### config.mk
export PLATFORM = asap7
export DESIGN_NAME = rom_reader_flat
export DESIGN_NICKNAME = d
export VERILOG_FILES = /design/src/rtl/rom_reader_if.sv /design/src/rtl/rom_reader.sv /design/src/flat_wrapper.sv
export SDC_FILE = /design/constraint.sdc
export NUM_CORES = 1
export LEC_CHECK = 0
export BUFFER_PORTS_ARGS = -buffer_cell BUFx2_ASAP7_75t_R
export CORE_ASPECT_RATIO = 0.5
export CORE_MARGIN = 1
export CORE_UTILIZATION = 35
export CORNER = TC
export DETAILED_ROUTE_END_ITERATION = 16
export GPL_TIMING_DRIVEN = 0
export PLACE_DENSITY = 0.57
export SYNTH_ARGS = -nofsm -noshare
export SYNTH_HDL_FRONTEND = slang
export SYNTH_SLANG_ARGS = --single-unit
### constraint.sdc
# times in ps, capacitances in fF
create_clock -name clk -period 230 [get_ports clk]
set_input_delay 34.5 -clock clk [delete_from_list [all_inputs] [get_ports clk]]
set_output_delay 34.5 -clock clk [all_outputs]
set_load 1 [all_outputs]
### src/rtl/rom_reader_if.sv
// rtl/rom_reader_if.sv - output word stream bundle for rom_reader
//
// Purpose: groups the valid/ready word stream leaving rom_reader.
// Signals:
//   valid  word available at the head of the reader FIFO
//   ready  downstream accepts the head word
//   data   ROM word
//   index  ROM address the word was read from
//   last   final word of the burst
// Modports: master (rom_reader side), slave (consumer side).

interface rom_reader_if #(
  parameter int DATA_W = 32,
  parameter int IDX_W  = 8
);
  logic              valid;
  logic              ready;
  logic [DATA_W-1:0] data;
  logic [IDX_W-1:0]  index;
  logic              last;

  modport master (output valid, output data, output index, output last, input ready);
  modport slave  (input valid, input data, input index, input last, output ready);
endinterface

### src/rtl/rom_reader.sv
// rtl/rom_reader.sv - burst sequencer between a sequential ROM and a word stream
//
// Purpose: on a start pulse, drives the ROM enable for word_count reads,
// captures each returned word with its ROM address into a small FIFO and
// presents the FIFO head on a valid/ready stream. done pulses once the
// final word has been accepted.
// Ports:
//   clk, rst        clock, synchronous active-high reset
//   start           burst request (sampled only while idle)
//   word_count      burst length, sampled with start
//   rom_en          ROM enable
//   rom_data        ROM output word
//   rom_cnt         ROM address counter
//   m               output stream (rom_reader_if master)
//   busy            block is not idle
//   done            one-cycle burst-complete pulse

module rom_reader #(
  parameter int DATA_W = 32,
  parameter int IDX_W  = 8,
  parameter int DEPTH  = 4
) (
  input  logic              clk,
  input  logic              rst,
  input  logic              start,
  input  logic [IDX_W-1:0]  word_count,
  output logic              rom_en,
  input  logic [DATA_W-1:0] rom_data,
  input  logic [IDX_W-1:0]  rom_cnt,
  rom_reader_if.master      m,
  output logic              busy,
  output logic              done
);

  localparam int PTR_W = $clog2(DEPTH);
  localparam int CNT_W = PTR_W + 1;
  localparam logic [CNT_W:0] DEPTH_C = (CNT_W + 1)'(DEPTH);

  localparam logic [1:0] S_IDLE  = 2'd0;
  localparam logic [1:0] S_RUN   = 2'd1;
  localparam logic [1:0] S_DRAIN = 2'd2;

  logic [1:0]        r_state;
  logic [IDX_W-1:0]  r_remaining;
  logic              r_inflight;
  logic              r_inflight_last;
  logic              r_done;

  logic [DATA_W-1:0] r_mem_data  [DEPTH];
  logic [IDX_W-1:0]  r_mem_index [DEPTH];
  logic              r_mem_last  [DEPTH];
  logic [PTR_W-1:0]  r_wr_ptr;
  logic [PTR_W-1:0]  r_rd_ptr;
  logic [CNT_W-1:0]  r_count;

  logic              w_valid;
  logic              w_push;
  logic              w_pop;
  logic              w_head_last;
  logic [CNT_W:0]    w_occ;
  logic              w_room;

  assign w_valid     = (r_count != '0);
  assign w_push      = r_inflight;
  assign w_pop       = w_valid && m.ready;
  assign w_head_last = r_mem_last[r_rd_ptr];

  // Space is judged on entries held plus the word still coming back from
  // the ROM; a pop in the same cycle is deliberately not counted as free.
  assign w_occ  = {1'b0, r_count} + {{CNT_W{1'b0}}, r_inflight};
  assign w_room = (w_occ < DEPTH_C);

  assign rom_en = (r_state == S_RUN) && w_room && (r_remaining != '0);

  // Head fields are forced to zero while empty so reset and idle outputs are clean.
  assign m.valid = w_valid;
  assign m.data  = w_valid ? r_mem_data[r_rd_ptr]  : '0;
  assign m.index = w_valid ? r_mem_index[r_rd_ptr] : '0;
  assign m.last  = w_valid ? w_head_last           : 1'b0;

  assign busy = (r_state != S_IDLE);
  assign done = r_done;

  // FIFO storage carries no reset; only the pointers and count define content.
  always_ff @(posedge clk) begin
    if (!rst && w_push) begin
      r_mem_data[r_wr_ptr]  <= rom_data;
      r_mem_index[r_wr_ptr] <= rom_cnt;
      r_mem_last[r_wr_ptr]  <= r_inflight_last;
    end
  end

  always_ff @(posedge clk) begin
    if (rst) begin
      r_state         <= S_IDLE;
      r_remaining     <= '0;
      r_inflight      <= 1'b0;
      r_inflight_last <= 1'b0;
      r_done          <= 1'b0;
      r_wr_ptr        <= '0;
      r_rd_ptr        <= '0;
      r_count         <= '0;
    end else begin
      r_done          <= 1'b0;
      r_inflight      <= rom_en;
      r_inflight_last <= rom_en && (r_remaining == IDX_W'(1));

      if (w_push) r_wr_ptr <= r_wr_ptr + 1'b1;
      if (w_pop)  r_rd_ptr <= r_rd_ptr + 1'b1;
      if (w_push && !w_pop)      r_count <= r_count + 1'b1;
      else if (!w_push && w_pop) r_count <= r_count - 1'b1;

      case (r_state)
        S_IDLE: begin
          if (start) begin
            if (word_count != '0) begin
              r_remaining <= word_count;
              r_state     <= S_RUN;
            end else begin
              r_done <= 1'b1;
            end
          end
        end
        S_RUN: begin
          if (rom_en) begin
            r_remaining <= r_remaining - 1'b1;
            if (r_remaining == IDX_W'(1)) r_state <= S_DRAIN;
          end
        end
        S_DRAIN: begin
          if (w_pop && w_head_last) begin
            r_state <= S_IDLE;
            r_done  <= 1'b1;
          end
        end
        default: r_state <= S_IDLE;
      endcase
    end
  end

endmodule

### src/flat_wrapper.sv
// flat-port wrapper written by rule: the top's interface ports become plain ports
module rom_reader_flat 
#(
  parameter int DATA_W = 32,
  parameter int IDX_W  = 8,
  parameter int DEPTH  = 4
)
  (clk, rst, start, word_count, rom_en, rom_data, rom_cnt, busy, done, m_valid, m_data, m_index, m_last, m_ready);
  rom_reader_if #(.DATA_W(DATA_W), .IDX_W(IDX_W)) m_i ();
  input  logic clk;
  input  logic rst;
  input  logic start;
  input  logic [IDX_W-1:0] word_count;
  output logic rom_en;
  input  logic [DATA_W-1:0] rom_data;
  input  logic [IDX_W-1:0] rom_cnt;
  output logic busy;
  output logic done;
  output wire logic [$bits(m_i.valid)-1:0] m_valid;
  output wire logic [$bits(m_i.data)-1:0] m_data;
  output wire logic [$bits(m_i.index)-1:0] m_index;
  output wire logic [$bits(m_i.last)-1:0] m_last;
  input wire logic [$bits(m_i.ready)-1:0] m_ready;
  assign m_valid = m_i.valid;
  assign m_data = m_i.data;
  assign m_index = m_i.index;
  assign m_last = m_i.last;
  assign m_i.ready = m_ready;
  rom_reader #(.DATA_W(DATA_W), .IDX_W(IDX_W), .DEPTH(DEPTH)) u_core (.clk(clk), .rst(rst), .start(start), .word_count(word_count), .rom_en(rom_en), .rom_data(rom_data), .rom_cnt(rom_cnt), .m(m_i), .busy(busy), .done(done));
endmodule
==> metrics.yaml, run 1 <==
outcome: "complete, but fails checks"
violations: "setup timing"
wl_m2_um: 1320
comb_power_share_pct: 27.8
finalSetupViolations: 55
cp_num_buf_inv: 4
routabilityCongestion: 0.560
wl_per_cell_um: 2.22
via_per_inst: 6.98
clock-sinks: 186
cts_tree: "built"
ys_ff_latch: 186
cts_buffers: 17
first_global_vias: 8881
drc: 0
syn_avg_cell_area_um2: 0.126
p_seq_share_pct: 42.0
fin_cells: 1376
maxSlewHeadroom_pct: 79.6
critPathLaunchType: "flip-flop"
p_sw_share_pct: 26.0
fmax_ghz: 3.02
cp_max_fo: 10
grt_max_degree: 17
clockRootBuffer: "BUFx8"
arrival_ps: 297
critPathTopFamily: "buffers and inverters"
syn_to_final_growth_pct: 30.6
slew_violations: 0
slowest_delay_ps: 57
first_pass_iters: 4
power_density_nw_per_um2: 22300
diodes: 0
seq_area_frac_synth_pct: 43.3
required_ps: 196
cp-end-kind: "primary output"
routed-wl-m3_um: 1440
fin_skew_ps: 6.15
crit_chain: "BUFx3, BUFx6f, BUFx12f, NAND2x1, OA211x2, OA21x2, BUFx2"
grt_use_m3_pct: 16.0
critical_path_class: "flip-flop to primary output"
drt_wl_total_um: 3060
clkTransAtPathRegs_ps: 14
final.setup.worst_slack_ps: -101
hold_viol_final: 0
die_area_um2: 442
fp.dieW_um: 28.8
slowest_stage: "DFFHQNx1"
max-vdd-ir-drop_mv: 7.79
r2r_setup_slack_ps: -33
r2r_start: "u_core.r_count[2]"
worstSkewPairLatency_ps: 80
min_path_type: "input port to flip-flop"
core_area_um2: 353
die_h_um: 15.4
rsz0062_at_grt: "yes"
vias: 9598
synthCells: 994
worstMarginPinSlew_ps: 65.4
p_switching_mw: 0.946
m4_usage_pct: 2.10
nets: 1293
clock_path_buffers: 2
start_util_pct: 35.5
multi_input_area_um2: 61.6
grt_use_total_pct: 8.24
p_int_mw: 2.70
synth_nets: 1046
htree_levels: 4
dpl.cell_count: 1211
min_period_over_period_pct: 144
ys_types: 29
row_count: 49
syn_area_um2: 125
m4_length_um: 216
yosys_warnings: 1
pin_count: 97
grt.m2_usage_pct: 19.8
worstHoldStart: "word_count[2]"
timing.max_cap.violations: 0
layout.area.seq_um2: 54.3
finalCoreUtilization_pct: 46.3
port_buffers: 94
busiest_layer: "M2"
fillers: 1754
post-dp-hpwl_um: 1920
grt_first_pass_wirelength_um: 4540
clkPwrFrac_pct: 30.2
layout_min_cycle_time_ps: 331
total_leakage_power_nw: 180
grt_overflow: 0
initialDrtViolationCount: 155
drive_above_1_share_pct: 40.8
antenna_left: 0
==> registers in the layout (all words and copies together) (netlist names), named ones only <==
signal,flops
u_core.r_mem_data,128
u_core.r_mem_index,32
u_core.r_remaining,8
u_core.r_mem_last,4
u_core.r_count,3
u_core.r_rd_ptr,2
u_core.r_state,2
u_core.r_wr_ptr,2
u_core.done,1
u_core.r_inflight,1
u_core.r_inflight_last,1
==> synthesized netlist by cell type <==
cell      count  area, um2
OR3x1         5      0.437
BUFx2        51       3.72
BUFx3         6      0.525
XNOR2x2       1      0.160
NAND2x2       1      0.146
OAI21x1       8      0.933
AOI221x1      2      0.408
AND4x1        5      0.510
INVx1        97       4.24
OR4x1         3      0.306
AND4x2        2      0.233
AND3x1       15       1.31
DFFHQNx1    186       54.2
AOI21x1       2      0.233
NAND3x1       2      0.321
XOR2x2        3      0.481
AO21x1      169       14.8
AO32x1        4      0.467
BUFx6f        4      0.583
BUFx4f       16       1.87
OA211x2      84       9.80
OA21x2       51       5.21
OR2x2         1     0.0875
AND2x2       10      0.875
AND5x1        1      0.117
NOR2x1      169       14.8
AO21x2        1      0.102
AO32x2        1      0.131
NAND2x1      94       8.22
==> power groups by stage <==
| stage | Clock (mW) | Combinational (mW) | Sequential, mW |
|---|---|---|---|
| final | 1.10 | 1.01 | 1.53 |
| after CTS | 1.11 | 0.991 | 1.53 |
| after detailed placement | 0 | 0.905 | 1.56 |
| after global routing | 1.14 | 1.06 | 1.54 |
| after floorplan | 0 | 0.770 | 1.54 |
| after global placement | 0 | 0.897 | 1.56 |
==> logic make-up (layout without fill, tap and decap cells) <==
kind of cell / count (synthesis) / count (layout) / synth area share [%]
buf+inv: 174 / 433 / 8.73
xor+xnor: 4 / 4 / 0.512
flops: 186 / 186 / 43.3
compound gates: 322 / 322 / 25.6
simple gates: 308 / 308 / 21.8
==> area by class of cell <==
class / count / area share, %
Multi-Input combinational cell: 634 / 37.7
Inverter: 97 / 2.62
Sequential cell: 186 / 33.2
Timing Repair Buffer: 229 / 11.9
Clock inverter: 6 / 0.285
Tap cell: 123 / 2.19
Clock buffer: 25 / 4.57
Buffer: 76 / 7.59
==> layer usage <==
metal | part of all wire (%) | up-vias
M2 | 43 | 5243
M1 | - | 3775
M4 | 7.1 | 103
M3 | 47 | 477
M6 | 0 | 0
M7 | 0 | -
M5 | 2.9 | 0
==> worst register-to-register path, delay by kind of cell, from the launching register on <==
| family | cells | stage delay [ps] |
|---|---|---|
| AO/OA/AOI/OAI | 3 | 73 |
| buffers and inverters | 4 | 86 |
| flip-flops | 1 | 54 |
| AND/OR/NAND/NOR | 1 | 42 |
==> layout by cell type, fill, tap and decap left out, drive strengths merged, types with 8 or more instances in the layout <==
master,n
BUF,330
DFFHQN,186
AO21,170
NOR2,169
INV,103
NAND2,95
OA211,84
OA21,51
AND3,15
AND2,10
OAI21,8
==> path summary, 6_finish.rpt <==
path,endpoint,cells after the start
setup / recovery,m_data[7],7
setup reg to reg,u_core.r_remaining[6],8
hold / removal,u_core.r_remaining[2],3
hold reg to reg,u_core.r_remaining[7],1
==> metrics by stage <==
| step | setup TNS (ps) | cell area (um2) | power (mW) | hold slack, ps | worst slack [ps] |
|---|---|---|---|---|---|
| after global placement | -3134 | 136 | 2.45 | 60.1 | -44.2 |
| after detailed placement | -3374 | 136 | 2.46 | 60.6 | -47.7 |
| after floorplan | -70.2 | 126 | 2.31 | 42.7 | -16.8 |
| final | -4436 | 164 | 3.65 | 5.65 | -101 |
| after global routing | -5025 | 164 | 3.75 | 2.02 | -113 |
| after CTS | -4359 | 158 | 3.63 | 0.217 | -102 |
==> timing repair <==
action	4_1_cts	5_1_grt
cloned	8	8
hold buffers	87	1
gates resized for setup	165	66
endpoints found under the setup margin	219	204
endpoints found under the hold margin	169	4
setup buffers	18	14
pin swaps	10	14
Power figures use the tool's default switching activity.
==> run 2: changes to the inputs <==
- PLACE_DENSITY: 0.57 -> 0.55
- clock period: 230 -> 340 ps (I/O delays scaled with it)
==> metrics.yaml, run 2 (synthesis gave the netlist of run 1 again) <==
cp-end-kind: "primary output"
grt_overflow: 0  # unchanged
htree_levels: 4  # unchanged
clkPwrFrac_pct: 30.2  # about the same
clock-sinks: 186  # unchanged
rsz0062_at_grt: "yes"
wl_m2_um: 1290  # -2.0%
port_buffers: 94  # unchanged
finalCoreUtilization_pct: 42.2  # -4.1 points
core_area_um2: 353  # unchanged
critPathLaunchType: "flip-flop"
largest-register: "u_core.r_mem_data"
min_period_over_period_pct: 103
routabilityCongestion: 0.548  # -2.1%
routed-wl-m3_um: 1290  # -10%
vias: 9038  # -5.8%
first_global_vias: 8520  # -4.1%
layout_min_cycle_time_ps: 350
first_pass_iters: 4  # unchanged
grt_first_pass_wirelength_um: 4360  # -4.1%
largest_register_ffs: 128  # unchanged
timing.max_cap.violations: 0  # unchanged
m4_length_um: 167  # -23%
comb_power_share_pct: 26.4  # -1.4 points
nets: 1207  # -6.7%
die_h_um: 15.4  # unchanged
initialDrtViolationCount: 180  # +16%
drt_wl_total_um: 2840  # -7.2%
hold_ws_ps: 9.07  # +3.42 ps
hold_viol_final: 0  # unchanged
fp.dieW_um: 28.8  # unchanged
grt_use_total_pct: 7.92  # -0.32 points
cts_tree: "built"
finalSetupViolations: 41  # -25%
fillers: 1816  # +3.5%
post-dp-hpwl_um: 1900  # -1.2%
total_leakage_power_nw: 148  # -18%
outcome: "complete, but fails checks"
busiest_layer: "M2"
p_sw_share_pct: 26.2  # +0.27 points
critical_path_class: "flip-flop to primary output"
worstHoldStart: "rst"
die_area_um2: 442  # unchanged
dpl-instance-area_um2: 136  # -0.26%
fmax_ghz: 2.86
drive_above_1_share_pct: 35.0  # -5.8 points
syn_to_final_growth_pct: 19.0
cp_max_fo: 10  # unchanged
grt_max_degree: 17  # unchanged
final_cell_area_um2: 149  # -8.9%
violations: "setup timing"
fin_skew_ps: 5.92  # -0.231 ps
required_ps: 289  # +93 ps
clock_path_buffers: 2  # unchanged
setup_tns_ps: -275  # +4160 ps
drc: 0  # unchanged
final_common_cell: "DFFHQNx1"
dp_slack_ps: 14.8  # +62.5 ps
worstMarginPinSlew_ps: 63.2  # -2.23 ps
cts_buffers: 17  # unchanged
m4_usage_pct: 2.04  # -0.061 points
final.setup.worst_slack_ps: -10.0  # +91.4 ps
start_util_pct: 35.5  # unchanged
maxSlewHeadroom_pct: 80.3  # +0.70 points
min_path_type: "input port to flip-flop"
grt_use_m3_pct: 15.2  # -0.84 points
p_seq_share_pct: 43.4  # +1.4 points
diodes: 0  # unchanged
top_regs: "u_core.r_mem_data: 128 flops, u_core.r_mem_index: 32 flops, u_core.r_remaining: 8 flops"
row_count: 49  # unchanged
clockRootBuffer: "BUFx8"
via_per_inst: 7.01  # +0.44%
p_switching_mw: 0.625  # -34%
final_cell_mix: "DFFHQNx1, NOR2x1, AO21x1"
slew_violations: 0  # unchanged
clkTransAtPathRegs_ps: 13  # about the same
antenna_left: 0  # unchanged
max-vdd-ir-drop_mv: 4.60  # -41%
pin_count: 97  # unchanged
wl_per_cell_um: 2.20  # -1.0%
arrival_ps: 299  # +2 ps
worstSkewPairLatency_ps: 80  # about the same
p_int_mw: 1.76  # -35%
grt.m2_usage_pct: 19.2  # -0.62 points
power_density_nw_per_um2: 16000  # -28%
-- run 2: critical path, stage by stage (launching register included) --
cell	delay, ps
DFFHQNx1	58
BUFx3	26
BUFx6f	21
BUFx12f	21
NAND2x1	10
OA211x2	35
OA21x2	24
BUFx2	19
-- run 2: area by class of cell --
type / count / area (um2) / area share, %
repair buffers: 142 / 10.8 / 7.26
multi-input cells: 634 / 60.2 / 40.4
well taps: 123 / 3.59 / 2.41
plain buffers: 77 / 8.34 / 5.60
clock buffers: 26 / 7.09 / 4.75
clock inverters: 5 / 0.510 / 0.342
flip-flops and latches: 186 / 54.3 / 36.4
inverters: 97 / 4.26 / 2.86
-- run 2: routing by layer --
| metal | up-vias | share of wire, % |
|---|---|---|
| M1 | 3604 | - |
| M2 | 4921 | 45 |
| M3 | 408 | 45 |
| M4 | 105 | 5.9 |
| M5 | 0 | 3.3 |
| M6 | 0 | 0 |
| M7 | - | 0 |
-- run 2: repair_timing --
item | in CTS | in global routing
resized for setup | 71 | 3
hold buffers | 41 | 0
pin swaps | 2 | 1
hold endpoints to repair | 164 | 0
gates cloned | 3 | 0
setup buffers | 4 | 0
endpoints found under the setup margin | 41 | 41
-- run 2: power by group through the flow --
| stage | Clock (mW) | Combinational (mW) | Sequential, mW |
|---|---|---|---|
| 6_report | 0.720 | 0.628 | 1.03 |
| 5_1_grt | 0.745 | 0.663 | 1.04 |
| 4_1_cts | 0.726 | 0.630 | 1.04 |
| 3_5_place_dp | 0 | 0.610 | 1.05 |
| 3_3_place_gp | 0 | 0.606 | 1.05 |
| 2_1_floorplan | 0 | 0.520 | 1.04 |
-- run 2: final timing paths --
kind | endpoint | slack (ps) | cells past startpoint
max | m_data[10] | -10 | 7
min | u_core.r_state[1] | 9 | 3
max reg2reg | u_core.r_state[1] | 73 | 8
min reg2reg | u_core.done | 60 | 1
-- run 2: stage by stage --
stage,instances,power (mW)
floorplan,994,1.56
global placement,1211,1.66
detailed placement,1211,1.66
CTS,1290,2.39
global route,1290,2.45
finish,1290,2.38
==> run 3: changes to the inputs <==
- ABC_AREA: unset -> 1
==> metrics.yaml, run 3 <==
fp.dieW_um: 28.5  # -0.97%
slowest_delay_ps: 71  # +13 ps
finalCoreUtilization_pct: 43.3  # +1.1 points
grt_use_total_pct: 8.04  # +0.12 points
final_common_cell: "AO21x1"
ys_types: 28  # -3.4%
syn_to_final_growth_pct: 20.8
required_ps: 289  # about the same
grt_overflow: 0  # unchanged
synth_top_area_share_pct: 44.2  # +0.92 points
grt_max_degree: 17  # unchanged
maxSlewHeadroom_pct: 65.5  # -15 points
grt_first_pass_wirelength_um: 4320  # -0.85%
crit_chain: "BUFx6f, BUFx12f, AO21x1, AO21x1, AOI21x1, BUFx3"
dpl-instance-area_um2: 133  # -1.9%
cts_tree: "built"
layout_min_cycle_time_ps: 345  # -5.13 ps
critical_path_class: "flip-flop to primary output"
hold_viol_final: 0  # unchanged
wl_per_cell_um: 2.29  # +4.0%
slew_violations: 0  # unchanged
first_pass_iters: 4  # unchanged
row_count: 48  # -2.0%
post-dp-hpwl_um: 1890  # -0.27%
rsz0062_at_grt: "yes"
crit_top_cell: "AO21x1"
nets: 1167  # -3.3%
cp_max_fo: 6  # -4
final.setup.worst_slack_ps: -4.89  # +5.13 ps
worstSkewPairLatency_ps: 80  # about the same
syn_area_um2: 123  # -2.1%
async_flop_share_pct: 0  # unchanged
outcome: "complete, but fails checks"
fmax_ghz: 2.90  # +1.5%
critPathLaunchType: "flip-flop"
synth_most_common_cell: "AO21x1"
pin_count: 97  # unchanged
power_density_nw_per_um2: 19900  # +25%
yosysTopAreaCell: "DFFHQNx1"
arrival_ps: 294  # -5 ps
clock-sinks: 186  # unchanged
seq_area_frac_synth_pct: 44.2  # +0.92 points
drt_wl_total_um: 2860  # +0.60%
yosys_warnings: 1  # unchanged
cp-end-kind: "primary output"
max-vdd-ir-drop_mv: 5.70  # +24%
drc: 0  # unchanged
port_buffers: 95  # +1.1%
total_leakage_power_nw: 143  # -3.0%
slowest_stage: "DFFHQNx2"
final_cell_area_um2: 148  # -0.58%
core_area_um2: 342  # -3.0%
hold_ws_ps: 7.59  # -1.48 ps
worstMarginPinSlew_ps: 111  # +47.4 ps
clkTransAtPathRegs_ps: 13  # about the same
synth.area.top_cells: "DFFHQNx1, AO21x1, NOR2x1"
drive_above_1_share_pct: 26.2  # -8.8 points
initialDrtViolationCount: 159  # -12%
routabilityCongestion: 0.541  # -1.2%
setup_tns_ps: -65.5  # +210 ps
syn_avg_cell_area_um2: 0.131  # +3.7%
synth_common_cells: "AO21x1, NOR2x1, DFFHQNx1"
min_period_over_period_pct: 101  # -1.5 points
top_regs: "u_core.r_mem_data: 128 flops, u_core.r_mem_index: 32 flops, u_core.r_remaining: 8 flops"
violations: "setup timing"
diodes: 0  # unchanged
synth_nets: 991  # -5.3%
min_path_type: "input port to flip-flop"
synth_ff_type: "DFFHQNx1"
via_per_inst: 7.06  # +0.78%
first_global_vias: 8365  # -1.8%
clock_path_buffers: 2  # unchanged
synthCells: 939  # -5.5%
r2r_start: "u_core.r_count[1]"
fillers: 1706  # -6.1%
largest_register_ffs: 128  # unchanged
timing.max_cap.violations: 0  # unchanged
fin_skew_ps: 5.92  # -0.00141 ps
largest-register: "u_core.r_mem_data"
finalPower_mw: 2.95  # +24%
start_util_pct: 35.8  # +0.35 points
clockRootBuffer: "BUFx8"
antenna_left: 0  # unchanged
htree_levels: 4  # unchanged
die_h_um: 15.2  # -0.91%
cts_buffers: 17  # unchanged
finalSetupViolations: 31  # -24%
vias: 8812  # -2.5%
die_area_um2: 434  # -1.9%
worstHoldStart: "rst"
ys_ff_latch: 186  # unchanged
final_cell_mix: "AO21x1, NOR2x1, DFFHQNx1"
-- run 3: final cells by class --
| cell class | instances | area [um2] | area share [%] |
|---|---|---|---|
| flip-flops and latches | 186 | 54.3 | 36.6 |
| well taps | 121 | 3.53 | 2.38 |
| inverters | 28 | 1.50 | 1.01 |
| repair inverters | 1 | 0.0729 | 0.0492 |
| multi-input cells | 657 | 60.9 | 41.1 |
| clock inverters | 4 | 0.321 | 0.216 |
| repair buffers | 156 | 12.7 | 8.60 |
| clock buffers | 27 | 6.52 | 4.40 |
| plain buffers | 68 | 8.31 | 5.61 |
-- run 3: path summary, 6_finish.rpt --
check | end | slack (ps) | depth (start not counted)
setup / recovery | m_data[1] | -5 | 6
hold / removal | u_core.r_inflight | 8 | 3
setup reg to reg | u_core.r_remaining[1] | 82 | 9
hold reg to reg | flip-flop | 68 | 2
-- run 3: cell families (layout without fill, tap and decap cells) --
group / after synthesis / in the layout / share of synthesized area, %
buf+inv: 96 / 284 / 6.15
simple gates: 247 / 247 / 18.4
flops: 186 / 186 / 44.2
xor+xnor: 3 / 3 / 0.392
compound gates: 407 / 407 / 30.8
-- run 3: where the power goes --
| group | total [mW] | internal [mW] | switching, mW | leakage (nW) |
|---|---|---|---|---|
| Combinational | 1.22 | 0.655 | 0.569 | 92.2 |
| Sequential | 1.07 | 0.954 | 0.118 | 41.0 |
| Clock | 0.657 | 0.395 | 0.263 | 10.2 |
-- run 3: worst max-delay path, delay by kind of cell, from the launching register on --
kind            cells  cell delay [ps]
flops               1               71
buf+inv             3               78
compound gates      3               59
-- run 3: per-layer routing --
metal / up-vias / track usage (%) / wire, um
M1: 3505 / - / -
M2: 4825 / 19.5 / 1270
M3: 384 / 15.4 / 1350
M4: 98 / 2.48 / 167
M5: 0 / 1.80 / 76
M6: 0 / 0 / 0
M7: - / 0 / 0
-- run 3: what timing repair did --
action                                 4_1_cts  5_1_grt
endpoints found under the hold margin      161        0
resized for setup                           26      119
pin swaps                                    1       10
setup buffers                                3       10
setup endpoints to repair                   42       42
gates cloned                                 0        8
hold buffers                                41        0
-- run 3: through the flow --
stage / setup WS, ps / instances
floorplan: 91.1 / 939
global placement: 38.5 / 1155
detailed placement: 35.9 / 1155
CTS: -7.98 / 1230
global route: -12.9 / 1248
finish: -4.89 / 1248
